File: src/rtl/pipe_stage_skid.sv
// Elastic pipeline register: valid/ready handshake, registered in_ready_o, 2-entry skid buffer.
// Optional statistics counters are compiled in when PIPE_STAGE_STATS_EN is defined.
module pipe_stage_skid #(
    parameter int                DATA_W      = 32 + 64,
    parameter logic [DATA_W-1:0] FLUSH_VALUE = '0,
    parameter int                CNT_W       = 32
) (
    input  logic              clk,
    input  logic              rst_n,
    input  logic              flush_i,
    input  logic              in_valid_i,
    output logic              in_ready_o,
    input  logic [DATA_W-1:0] in_data_i,
    output logic              out_valid_o,
    input  logic              out_ready_i,
    output logic [DATA_W-1:0] out_data_o,
    output logic [CNT_W-1:0]  stall_cnt_o,
    output logic [CNT_W-1:0]  bubble_cnt_o
);

    localparam logic [1:0] ST_EMPTY = 2'b00;
    localparam logic [1:0] ST_ONE   = 2'b01;
    localparam logic [1:0] ST_FULL  = 2'b10;

    logic [1:0]        state_q, state_d;
    logic [DATA_W-1:0] main_q, main_d;
    logic [DATA_W-1:0] skid_q, skid_d;
    logic              in_ready_q;
    logic              in_xfer;
    logic              out_xfer;

    assign in_xfer     = in_valid_i & in_ready_q;
    assign out_xfer    = out_valid_o & out_ready_i;
    assign in_ready_o  = in_ready_q;
    assign out_valid_o = (state_q != ST_EMPTY);
    assign out_data_o  = main_q;

    // MAIN drives the outputs; SKID only catches the one beat accepted while MAIN was stalled.
    always_comb begin
        // NOTE: every signal gets a default before any branch, so no path leaves one unassigned and no latch is inferred.
        state_d = state_q;
        main_d  = main_q;
        skid_d  = skid_q;
        if (flush_i) begin
            state_d = ST_EMPTY;
            main_d  = FLUSH_VALUE;
        end else begin
            case (state_q)
                ST_EMPTY: begin
                    if (in_xfer) begin
                        main_d  = in_data_i;
                        state_d = ST_ONE;
                    end
                end
                ST_ONE: begin
                    if (out_xfer && in_xfer) begin
                        main_d = in_data_i;
                    end else if (out_xfer) begin
                        main_d  = FLUSH_VALUE;
                        state_d = ST_EMPTY;
                    end else if (in_xfer) begin
                        skid_d  = in_data_i;
                        state_d = ST_FULL;
                    end
                end
                ST_FULL: begin
                    // in_ready_o is low here, so only the drain side can move.
                    if (out_xfer) begin
                        main_d  = skid_q;
                        state_d = ST_ONE;
                    end
                end
                default: begin
                    main_d  = FLUSH_VALUE;
                    state_d = ST_EMPTY;
                end
            endcase
        end
    end

    always_ff @(posedge clk) begin
        // NOTE: state registers use non-blocking assignments so every flop samples pre-edge values.
        if (!rst_n) begin
            state_q    <= ST_EMPTY;
            main_q     <= FLUSH_VALUE;
            in_ready_q <= 1'b1;
        end else begin
            state_q    <= state_d;
            main_q     <= main_d;
            in_ready_q <= (state_d != ST_FULL);
        end
    end

    // NOTE: skid payload has no reset; it is only ever read when the state says it holds a valid beat.
    always_ff @(posedge clk) begin
        skid_q <= skid_d;
    end

`ifdef PIPE_STAGE_STATS_EN
    logic [CNT_W-1:0] stall_q;
    logic [CNT_W-1:0] bubble_q;

    // Saturating counters; flush leaves them alone.
    always_ff @(posedge clk) begin
        if (!rst_n) begin
            stall_q  <= '0;
            bubble_q <= '0;
        end else begin
            if (out_valid_o && !out_ready_i && (stall_q != '1)) begin
                stall_q <= stall_q + CNT_W'(1);
            end
            if (!out_valid_o && (bubble_q != '1)) begin
                bubble_q <= bubble_q + CNT_W'(1);
            end
        end
    end

    assign stall_cnt_o  = stall_q;
    assign bubble_cnt_o = bubble_q;
`else
    assign stall_cnt_o  = '0;
    assign bubble_cnt_o = '0;
`endif

endmodule

File: config.mk
export PLATFORM = asap7
export DESIGN_NAME = pipe_stage_skid
export DESIGN_NICKNAME = d
export VERILOG_FILES = /design/src/rtl/pipe_stage_skid.sv
export SDC_FILE = /design/constraint.sdc
export NUM_CORES = 1
export LEC_CHECK = 0
export ABC_AREA = 1
export BUFFER_PORTS_ARGS = -buffer_cell BUFx2_ASAP7_75t_R
export CORE_MARGIN = 1
export CORE_UTILIZATION = 56
export CORNER = BC
export CTS_CLUSTER_DIAMETER = 15
export DETAILED_ROUTE_END_ITERATION = 8
export GPL_ROUTABILITY_DRIVEN = 0
export HOLD_SLACK_MARGIN = 8.0
export PLACE_DENSITY_LB_ADDON = 0.15
export SYNTH_ARGS = -nofsm -noshare
export SYNTH_HDL_FRONTEND = slang
export SYNTH_SLANG_ARGS = --single-unit
File: constraint.sdc
# times in ps, capacitances in fF
create_clock -name clk -period 270 [get_ports clk]
set_input_delay 13.5 -clock clk [delete_from_list [all_inputs] [get_ports clk]]
set_output_delay 13.5 -clock clk [all_outputs]
set_load 2 [all_outputs]
[After elaboration in Yosys (flattened, before gate mapping)]
Cells that the tools add are included.
Cells by class
  equality and inequality tests: 6
  mux-type cells: 12
  bitwise logic cells: 6
  reductions and logical operators: 6
Operator list (number)
  $mux 96: 4
  $pmux 96 s3: 1
  $mux 2: 6
  $ne 2x2->1 const B: 3
  $pmux 2 s3: 1
  $reduce_and 5->1: 1
  $not 1->1: 4
  $ne 3x3->1 const B: 1
  $reduce_and 3->1: 1
  $and 1x1->1: 2
  $eq 2x1->1 const B: 1
  $eq 2x2->1 const B: 1
  $logic_not 2->1: 1
  $reduce_bool 2->1: 1
  $reduce_or 2->1: 1
  $logic_and 1x1->1: 1
Word-level totals
  register bits after elaboration: 195
  input port bits: 101

[Logic depth before layout (Yosys ltp)]
Gate-level depths: netlist (run 1).
  word-level depth: 7
  mapped depth: 9

[Least setup slack after synthesis (run 1)]
No wires, ideal clock.
  path type: register to register
  start: reg state_q[0]
  end: reg skid_q[31]
  setup time: 15.1 ps
  arrival: 191.3 ps
  required time: 254.9 ps
  slack: 63.6 ps
  stages on the path, launching flop included: 9
  path buffers: 3
  clock period less this slack: 206.4 ps
  cell sequence: DFFHQNx1 INVx1 AND4x1 BUFx3 NAND2x1 BUFx3 BUFx4f NAND2x1 OA21x2
Between the ends
  longest elaborated chain between the ends: 5
Ends and longest elaborated chain
  start: declaration: RTL line 25  | logic [1:0] state_q, state_d;
  start signal: assignment: RTL line 88  | state_q <= state_d;
  $reduce_bool 2->1: RTL line 35  | assign out_valid_o = (state_q != ST_EMPTY);
  $and 1x1->1: RTL line 33  | assign out_xfer = out_valid_o & out_ready_i;
  $logic_and 1x1->1: RTL line 56  | if (out_xfer && in_xfer) begin
  $not 1->1 (no line)
  $reduce_and 5->1 (no line) (*)
  end signal: assignment: RTL line 96  | skid_q <= skid_d;
  end: declaration: RTL line 27  | logic [DATA_W-1:0] skid_q, skid_d;
Every way passes the cells marked *; elsewhere a longest branch is shown, timed or not.
A chain may end at the register's enable or synchronous reset.

[Worst setup path in the final report (run 1)]
  start: reg state_q[0]
  end: reg skid_q[83]
Same word-level chain as after synthesis.

==> flow_metrics.tcl, run 1 <==
set metrics [dict create \
    die_w_um 18.9 \
    syn_area_um2 160 \
    power_w 0.00325 \
    worst_clock_skew_ps 4.16 \
    clk_pin_slew_ps 20 \
    dr_wl_m4_um 294 \
    wl_m3_um 1780 \
    ys_ff_latch 195 \
    fin_util 0.742 \
    first_global_vias 11900 \
    worstReg2RegEnd "skid_q[83]" \
    seq_area_frac_synth 0.356 \
    layout_setup_ws_ps 6.54 \
    r2r_cells 7 \
    worstPathMaxFanout 98 \
    ys_types 25 \
    cts_buffers 17 \
    synth_top_area_share 0.356 \
    synth_comb_area_leader "compound AO/OA/AOI/OAI gates" \
    synth_compound_area_frac 0.262 \
    ant_nets 0 \
    die_area_um2 357 \
    path_delay_family "simple AND/OR/NAND/NOR gates" \
    synthToLayoutAreaGrowth_pct 31.1 \
    async_flop_share 0 \
    endpoint_kind "flop" \
    hold_depth 6 \
    finalCritPeriodShare 0.976 \
    crit_path_max_incr_delay_ps 54 \
    ys.flop_type "DFFHQNx1" \
    path_cells "INVx1 > AND4x2 > NAND2x2 > BUFx24 > NAND2x1 > OA21x2 > BUFx2" \
    num_io_pins 263 \
    rrSetupSlack_ps 7 \
    synthXorXnorAreaFrac 0 \
    grt_pass1_wl_um 5490 \
    cts_tree "built" \
    final_nets 2003 \
    wl_per_cell_um 1.73 \
    min-delay-start "in_data_i[85]" \
    avgViaCountPerCell 6.09 \
    arrival_ps 322 \
    htreeDepth 4 \
    grt_max_degree 99 \
    criticalPathCategory "flop to flop" \
    dp_hpwl_um 2190 \
    pre_cts_ws_ps 24.8 \
    grt_setup_unrepaired "false" \
    crit_path_top_delay_cell "DFFHQNx1" \
    syn_inst 1342 \
    worstSkewPairLatency_ps 66 \
    m2_length_um 1320 \
    drv_slew 0 \
    drt-total-wl_um 3520 \
    multi_input_area_um2 78.0 \
    p_per_area_nw_per_um2 15500 \
    cp_num_buf_inv 3 \
    synthAdderAreaFrac 0 \
    max_cap_violations 0 \
    fin_crit_ps 263 \
    vdd_ir_drop_max_uv 7530 \
    clock_sinks 195 \
    start_util 0.566 \
    drt-pass1-iter-count 4 \
    regArea_um2 56.9 \
    core_um2 282 \
    start_kind "flop" \
    synth_area_leaders "DFFHQNx1, AOI21x1, NOR3x1" \
    final_area_um2 209 \
    rows 62 \
    drc_errors 0 \
    syn-mean-instance-area_um2 0.119 \
    yosys.area_share.simple 0.226 \
    r2r-start "state_q[0]" \
    fin_setup_tns_ps 0 \
    power_leakage_nw 122 \
    yosysMostFrequentCell "INVx1" \
    tightest_slew_ps 128 \
    root_buffer "BUFx4" \
    synth_top_cell_by_area "DFFHQNx1" \
    grt_use_total 0.116 \
    fmax_mhz 3800 \
    synth_common_cells "INVx1, DFFHQNx1, AOI21x1" \
    dieHeight_um 18.9 \
    antenna_cells 0 \
    num_vias 12400 \
    worstHoldPathType "primary input to flop" \
    port_buffers 198 \
    slew_headroom 0.600 \
    n_fill_cell 1401 \
    clockBufferDepth 2 \
    hold_violations 0 \
    initialDrtViolationCount 154 \
    status "finished clean" \
    worstHoldEndpoint "skid_q[85]" \
    placed_area_um2 174 \
    yosysWarnings 1 \
    layout-drive-gt1-share 0.402 \
    setup_viol 0 \
    grt_remaining_overflow 0 \
    worst_ep_required_time_ps 328 \
]
## metal layers
layer / share of wire / GRT usage / up-vias
M7: 0 / 0 / -
M6: 0 / 0 / 0
M5: 0.035 / 0.0344 / 0
M4: 0.084 / 0.0324 / 152
M3: 0.51 / 0.243 / 633
M2: 0.37 / 0.253 / 6500
M1: - / - / 5126
## layout by cell type, fill, tap and decap left out
master | synthesis | final
CKINVDCx5p33 | 0 | 1
BUFx10 | 0 | 16
NOR2x2 | 1 | 1
BUFx4 | 0 | 1
NOR3x1 | 89 | 89
NAND2x1 | 98 | 97
NOR3x2 | 1 | 1
BUFx3 | 25 | 17
NAND2x2 | 2 | 3
TIELOx1 | 1 | 64
INVx5 | 0 | 2
AO21x1 | 15 | 15
BUFx12 | 0 | 1
BUFx6f | 1 | 16
BUFx2 | 120 | 598
OR3x1 | 1 | 1
NOR2x1 | 110 | 110
INVx6 | 0 | 2
OAI21x1 | 91 | 91
DFFHQNx3 | 0 | 1
AOI21x1 | 178 | 178
AND2x2 | 7 | 7
OA21x2 | 89 | 89
BUFx4f | 7 | 1
AND4x2 | 0 | 1
INVx1 | 290 | 289
DFFHQNx1 | 195 | 194
BUFx24 | 0 | 6
AND2x4 | 1 | 1
INVx3 | 0 | 3
CKINVDCx6p67 | 0 | 2
AND3x1 | 8 | 8
NAND3x1 | 8 | 8
## registers in the layout, indices dropped and copies added (netlist names)
| signal | cells |
|---|---|
| state_q | 2 |
| in_ready_o | 1 |
| out_data_o | 96 |
| skid_q | 96 |
## what timing repair did
action,in CTS,in global routing
resized for setup,0,1
setup buffers,0,0
setup endpoints to repair,0,11
hold endpoints to repair,195,135
hold buffers,329,70
## power breakdown
part / leakage [nW] / switching [W] / internal [W]
clock: 5.67 / 0.000453 / 0.000561
combinational: 86.9 / 0.000365 / 0.000449
sequential: 29.7 / 0.000112 / 0.00131
## kinds of logic (layout without fill, tap and decap cells)
kind of cell / Yosys count / in the layout
buffers and inverters: 446 / 955
flip-flops: 195 / 195
AND/OR/NAND/NOR: 327 / 327
other: 1 / 64
AO/OA/AOI/OAI: 373 / 373
## tightest hold or removal path, delay by kind of cell
kind	cells	cell delay (ps)
compound gates	1	16
buf+inv	5	60
## final cells by class
cell class,instances,area share
clock buffers,23,0.0244
clock inverters,8,0.00731
inverters,291,0.0611
multi-input cells,700,0.372
flip-flops and latches,195,0.272
well taps,124,0.0173
tie cells,64,0.0134
repair buffers,633,0.232
## through the flow
stage	cells	hold WS, ps
5_1_grt	2038	7.29
3_3_place_gp	1608	31.7
4_1_cts	1968	-10.9
3_5_place_dp	1608	31.8
6_report	2038	10.1
2_1_floorplan	1405	19.1
## how the worst max path moves through the flow
stage / slack [ps] / endpoint / cells past startpoint / start
after floorplan: 64 / skid_q[31] / 8 / state_q[0]
after global placement: 30 / skid_q[87] / 6 / state_q[0]
after detailed placement: 25 / skid_q[92] / 6 / state_q[0]
after CTS: 15 / skid_q[92] / 7 / state_q[0]
after global routing: 5 / skid_q[7] / 7 / state_q[0]
final: 7 / skid_q[83] / 7 / state_q[0]
No activity file was read; power rests on OpenSTA's default activity.
==> inputs of run 2 (changes only) <==
--- a/config.mk
+++ b/config.mk
@@ -5,10 +5,9 @@
 export SDC_FILE = /design/constraint.sdc
 export NUM_CORES = 1
 export LEC_CHECK = 0
-export ABC_AREA = 1
 export BUFFER_PORTS_ARGS = -buffer_cell BUFx2_ASAP7_75t_R
 export CORE_MARGIN = 1
-export CORE_UTILIZATION = 56
+export CORE_UTILIZATION = 55
 export CORNER = BC
 export CTS_CLUSTER_DIAMETER = 15
 export DETAILED_ROUTE_END_ITERATION = 8
==> run 2 against run 1 <==
Die area is 10% lower. Area after synthesis is 13% lower. Global-route usage is 0.50 points lower. Fmax is 13% higher. Worst hold slack worse by 0.47 ps. Sequential share of layout area is 3.5 points higher. Clock skew is 0.079 ps lower. Flip-flop and latch count stayed put. Power is 0.12% higher. Critical path type unchanged. Largest power group unchanged. Highest routed layer unchanged.
==> flow_metrics.tcl, run 2 <==
set metrics [dict create \
    status "finished clean" \
    internal_power_w 0.00237 \
    dr_wl_m4_um 338 \
    synth_comb_area_leader "compound AO/OA/AOI/OAI gates" \
    synth_top_cell_by_area "DFFHQNx1" \
    seq_area_frac_synth 0.410 \
    power_frac_clock 0.307 \
    r2r_cells 5 \
    async_flop_share 0 \
    worstPathMaxFanout 98 \
    p_sw_w 0.000879 \
    hold_violations 0 \
    grt_use_m2 0.255 \
    syn_area_um2 139 \
    final_nets 1786 \
    worstSkewPairLatency_ps 64 \
    tightest_slew_ps 187 \
    synth_area_leaders "DFFHQNx1, OA21x2, AO21x1" \
    yosysWarnings 1 \
    drc_errors 0 \
    htreeDepth 4 \
    stdcell_count 1814 \
    synth_compound_area_frac 0.336 \
    worst_clock_skew_ps 4.08 \
    grtUsagem3 0.217 \
    crit_path_top_delay_cell "DFFHQNx3" \
    port_buffers 198 \
    swShare 0.270 \
    combPwrFrac 0.236 \
    final_common_cell "BUFx2" \
    vdd_ir_drop_max_uv 5930 \
    worstReg2RegEnd "out_data_o[6]" \
    criticalPathCategory "flop to flop" \
    core_um2 248 \
    rows 58 \
    worstHoldPathType "primary input to flop" \
    layout_setup_ws_ps 36.9 \
    clock_sinks 195 \
    synth_common_cells "OA21x2, DFFHQNx1, AO21x1" \
    dp_hpwl_um 1900 \
    num_vias 11600 \
    clk_pin_slew_ps 16 \
    root_buffer "BUFx4" \
    dp_cells 1389 \
    crit_start "state_q[1]" \
    grt_use_total 0.111 \
    avgViaCountPerCell 6.41 \
    ant_nets 0 \
    setup_viol 0 \
    setup.worst_path.end "out_data_o[6]" \
    ys.flop_type "DFFHQNx1" \
    rrSetupSlack_ps 37 \
    max_cap_violations 0 \
    ys_ff_latch 195 \
    wl_per_cell_um 1.75 \
    pre_cts_ws_ps 43.0 \
    synthXorXnorAreaFrac 0.00126 \
    busiest_layer "M2" \
    ys_types 24 \
    dieHeight_um 17.9 \
    power_leakage_nw 116 \
    cts.repair.resized 0 \
    final_area_um2 185 \
    grt_remaining_overflow 0 \
    min-delay-start "in_data_i[46]" \
    grt_use_m4 0.0418 \
    antenna_cells 0 \
    crit_path_max_incr_delay_ps 62 \
    placed_area_um2 150 \
    crit_top_cell "OA21x2" \
    grt_setup_unrepaired "false" \
    syn_inst 1141 \
    die_area_um2 319 \
    arrival_ps 294 \
    start_kind "flop" \
    grt_pass1_wl_um 4810 \
    die_w_um 17.9 \
    p_per_area_nw_per_um2 17500 \
    fin_setup_tns_ps 0 \
    yosysMostFrequentCell "OA21x2" \
    synthAdderAreaFrac 0 \
    fmax_mhz 4290 \
    cts_buffers 17 \
    num_io_pins 263 \
    p_seq_frac 0.457 \
    synthToLayoutAreaGrowth_pct 33.8 \
    r2r-start "state_q[1]" \
    clockBufferDepth 2 \
    synth_top_area_share 0.410 \
    fin_crit_ps 233 \
    yosys.area_share.simple 0.127 \
    mostFrequentLayoutCells "BUFx2, OA21x2, DFFHQNx1, AO21x1, NOR2x1" \
    endpoint_kind "flop" \
    drt-pass1-iter-count 4 \
    finalCritPeriodShare 0.863 \
    layout-drive-gt1-share 0.553 \
    syn-mean-instance-area_um2 0.121 \
    grt_max_degree 99 \
    m2_length_um 1190 \
    postCtsSetupBuffers 0 \
    path_cells "BUFx6f > NOR2x1 > AO21x1 > OA21x2 > OA21x2" \
    drv_slew 0 \
    cts_tree "built" \
    start_util 0.559 \
    initialDrtViolationCount 218 \
    slew_headroom 0.416 \
    worst_ep_required_time_ps 331 \
    wl_m3_um 1520 \
    first_global_vias 10600 \
    drt-total-wl_um 3170 \
]
## run 2: changes by cell type after synthesis, sizes merged, moves of 90 or more
cell,before,now
AO21,15,193
NAND2,100,3
NOR3,90,0
INV,291,109
AOI21,178,2
OAI21,91,0
OA21,89,269
## run 2: critical path, delay by kind of cell, from the launching register on
kind,cells,cell delay [ps]
compound gates,3,52
buf+inv,1,37
flops,1,62
simple gates,1,26
## run 2: final cells by class
| class | instances | area, um2 |
|---|---|---|
| Tap cell | 116 | 3.38 |
| Clock buffer | 22 | 4.78 |
| Inverter | 109 | 4.78 |
| Tie cell | 64 | 2.80 |
| Fill cell | 1153 | 62.3 |
| Clock inverter | 10 | 1.79 |
| Sequential cell | 195 | 56.9 |
| Timing Repair Buffer | 619 | 46.5 |
| Multi-Input combinational cell | 679 | 64.5 |
## run 2: worst min-delay path by stage
stage | cells past startpoint | end | slack [ps]
6_report | 6 | skid_q[46] | 10
5_1_grt | 6 | skid_q[5] | 8
3_3_place_gp | 2 | skid_q[46] | 30
2_1_floorplan | 1 | skid_q[10] | 17
4_1_cts | 2 | skid_q[53] | -35
3_5_place_dp | 2 | skid_q[18] | 30
## run 2: kinds of logic (layout without fill, tap and decap cells)
family	Yosys count	after routing
other	1	64
and+or+nand+nor	198	198
xor gates and xnor gates	1	1
DFF	195	195
buffers and inverters	266	760
AOI/OAI and AO/OA	480	480
## run 2: metrics by stage
step	utilization	total power (W)	hold slack, ps
final	0.749	0.00325	9.65
after global routing	0.749	0.00332	8.18
after CTS	0.717	0.00321	-34.8
after detailed placement	0.606	0.00203	30.0
after global placement	0.606	0.00202	30.0
after floorplan	-	0.00196	17.1
## run 2: timing repair
item,CTS,global route
endpoints found under the setup margin,0,0
hold buffers,285,108
hold endpoints to repair,195,107
## run 2: routing by layer
layer	part of all wire	up-vias
M1	-	4702
M2	0.37	6056
M3	0.48	720
M4	0.11	152
M5	0.040	0
M6	0	0
M7	0	-
## run 2: power groups by stage
| stage | Clock [W] | Sequential [W] | Combinational (W) |
|---|---|---|---|
| 2_1_floorplan | 0 | 0.00151 | 0.000450 |
| 3_3_place_gp | 0 | 0.00152 | 0.000508 |
| 3_5_place_dp | 0 | 0.00152 | 0.000511 |
| 4_1_cts | 0.00101 | 0.00149 | 0.000719 |
| 5_1_grt | 0.00103 | 0.00149 | 0.000799 |
| 6_report | 0.000999 | 0.00149 | 0.000766 |
==> inputs of run 3 (changes only) <==
--- a/config.mk
+++ b/config.mk
@@ -14,6 +14,7 @@
 export GPL_ROUTABILITY_DRIVEN = 0
 export HOLD_SLACK_MARGIN = 8.0
 export PLACE_DENSITY_LB_ADDON = 0.15
+export SLEW_MARGIN = 20
 export SYNTH_ARGS = -nofsm -noshare
 export SYNTH_HDL_FRONTEND = slang
 export SYNTH_SLANG_ARGS = --single-unit
==> constraint.sdc (replaced) <==
# times in ps, capacitances in fF
create_clock -name clk -period 220 [get_ports clk]
set_input_delay 11 -clock clk [delete_from_list [all_inputs] [get_ports clk]]
set_output_delay 11 -clock clk [all_outputs]
set_load 2 [all_outputs]
==> run 3 against run 2 <==
Clock-buffer cell count is 1 lower. Power is 22% higher. Non-clock buffer count is 55 higher. Sequential share of layout area is 0.73 points lower. Combinational power is 26% higher. Critical endpoint is now skid_q[27]. Utilization is 1.8 points higher. Worst hold slack worse by 0.58 ps. Routed wire length is 5.0% higher. Via count is 3.0% higher. Fmax is 13% higher. Design area is 2.4% higher.
==> flow_metrics.tcl, run 3 (synthesized netlist as in run 2, its figures left out) <==
set metrics [dict create \
    cts_buffers 17 \
    worst_clock_skew_ps 4.89 \
    start_util 0.559 \
    die_w_um 17.9 \
    grt_setup_unrepaired "false" \
    p_sw_w 0.00109 \
    pre_cts_ws_ps 22.1 \
    drt-pass1-iter-count 4 \
    setup_viol 0 \
    grt_pass1_wl_um 4790 \
    clock_sinks 195 \
    die_area_um2 319 \
    vdd_ir_drop_max_uv 7940 \
    n_fill_cell 1198 \
    first_global_vias 10600 \
    hold_depth 6 \
    hold_violations 0 \
    worstSkewPairLatency_ps 65 \
    grt_max_degree 61 \
    combPwrFrac 0.243 \
    path_cells "BUFx3 > NOR2x1 > AND5x2 > BUFx6f > BUFx6f > NOR2x1 > AO21x1 > BUFx2" \
    clk_pin_slew_ps 16 \
    final_common_cell "BUFx2" \
    dp_hpwl_um 1950 \
    fmax_mhz 4850 \
    cp_num_buf_inv 4 \
    endpoint_kind "flop" \
    worst_ep_required_time_ps 278 \
    drv_slew 0 \
    path_delay_family "buffers and inverters" \
    p_per_area_nw_per_um2 20800 \
    wl_per_cell_um 1.78 \
    r2r_cells 8 \
    status "finished clean" \
    avgViaCountPerCell 6.41 \
    num_io_pins 263 \
    rows 58 \
    initialDrtViolationCount 180 \
    p_seq_frac 0.461 \
    criticalPathCategory "flop to flop" \
    ant_nets 0 \
    power_frac_clock 0.296 \
    grt_remaining_overflow 0 \
    cp.depth 8 \
    slew_headroom 0.575 \
    worstHoldPathType "primary input to flop" \
    worstPathMaxFanout 16 \
    num_vias 12000 \
    layout-drive-gt1-share 0.567 \
    max_cap_violations 0 \
    finalCritPeriodShare 0.937 \
    drc_errors 0 \
    antenna_cells 0 \
    drt-total-wl_um 3330 \
    root_buffer "BUFx4" \
    synthToLayoutAreaGrowth_pct 37.1 \
    grt_use_total 0.111 \
    clockBufferDepth 2 \
    fin_setup_tns_ps 0 \
    crit_path_top_delay_cell "DFFHQNx1" \
    internal_power_w 0.00287 \
    htreeDepth 4 \
    swShare 0.275 \
    arrival_ps 265 \
    port_buffers 198 \
    start_kind "flop" \
    final_nets 1841 \
    core_um2 248 \
    crit_path_max_incr_delay_ps 41 \
    fin_crit_ps 206 \
    layout_setup_ws_ps 14.0 \
    mostFrequentLayoutCells "BUFx2, OA21x2, DFFHQNx1, AO21x1, NOR2x1" \
    power_leakage_nw 120 \
    cts_tree "built" \
    tightest_slew_ps 136 \
    dieHeight_um 17.9 \
]
## run 3: cell types whose count changed in the layout (fill, tap and decap cells not counted), sizes merged
cell / delta
BUF: +54
CKINVDC: +1
## run 3: final cells by class
class	instances	area, um2	share of cell area
clock buffers	21	4.39	0.0231
well taps	116	3.38	0.0178
flip-flops and latches	195	56.9	0.299
repair buffers	674	51.1	0.269
inverters	109	4.78	0.0252
tie cells	64	2.80	0.0147
multi-input cells	679	64.5	0.340
clock inverters	11	2.08	0.0110
## run 3: per-layer routing
layer  up-vias  routed length, um  part of all wire  GRT usage
M7           -                  0                 0          0
M5           0                139             0.042     0.0325
M1        4812                  -                 -          -
M3         779               1610              0.48      0.218
M4         163                356              0.11     0.0421
M6           0                  0                 0          0
M2        6228               1220              0.37      0.250
## run 3: through the flow
stage                      util  std cells  power (W)  instance area (um2)  hold WS (ps)
after floorplan               -       1204    0.00240                  141          14.6
final                     0.767       1869    0.00396                  190          9.07
after global routing      0.767       1869    0.00405                  190          7.10
after global placement    0.613       1402    0.00248                  152          27.6
after CTS                 0.723       1722    0.00388                  179         -12.3
after detailed placement  0.613       1402    0.00249                  152          27.5
## run 3: worst paths after layout
check                                     from             end  slack [ps]
worst max-delay path                state_q[0]      skid_q[27]          14
worst min-delay path              in_data_i[2]       skid_q[2]           9
worst max register to register      state_q[0]      skid_q[27]          14
worst min register to register  out_data_o[20]  out_data_o[20]          57
## run 3: power by group through the flow
stage | clock [W] | combinational, W | sequential [W]
CTS | 0.00118 | 0.000886 | 0.00182
global placement | 0 | 0.000625 | 0.00186
finish | 0.00117 | 0.000963 | 0.00182
detailed placement | 0 | 0.000629 | 0.00186
floorplan | 0 | 0.000552 | 0.00185
global route | 0.00122 | 0.00100 | 0.00183
## run 3: timing repair
item / in CTS / in global routing
hold buffers: 288 / 147
resized for setup: 0 / 0
setup buffers: 0 / 0
hold endpoints to repair: 195 / 145
## run 3: worst min-delay path, cell delays in order
cell	delay [ps]
BUFx2	10
BUFx2	12
BUFx2	12
BUFx2	13
AO21x1	15
BUFx2	13
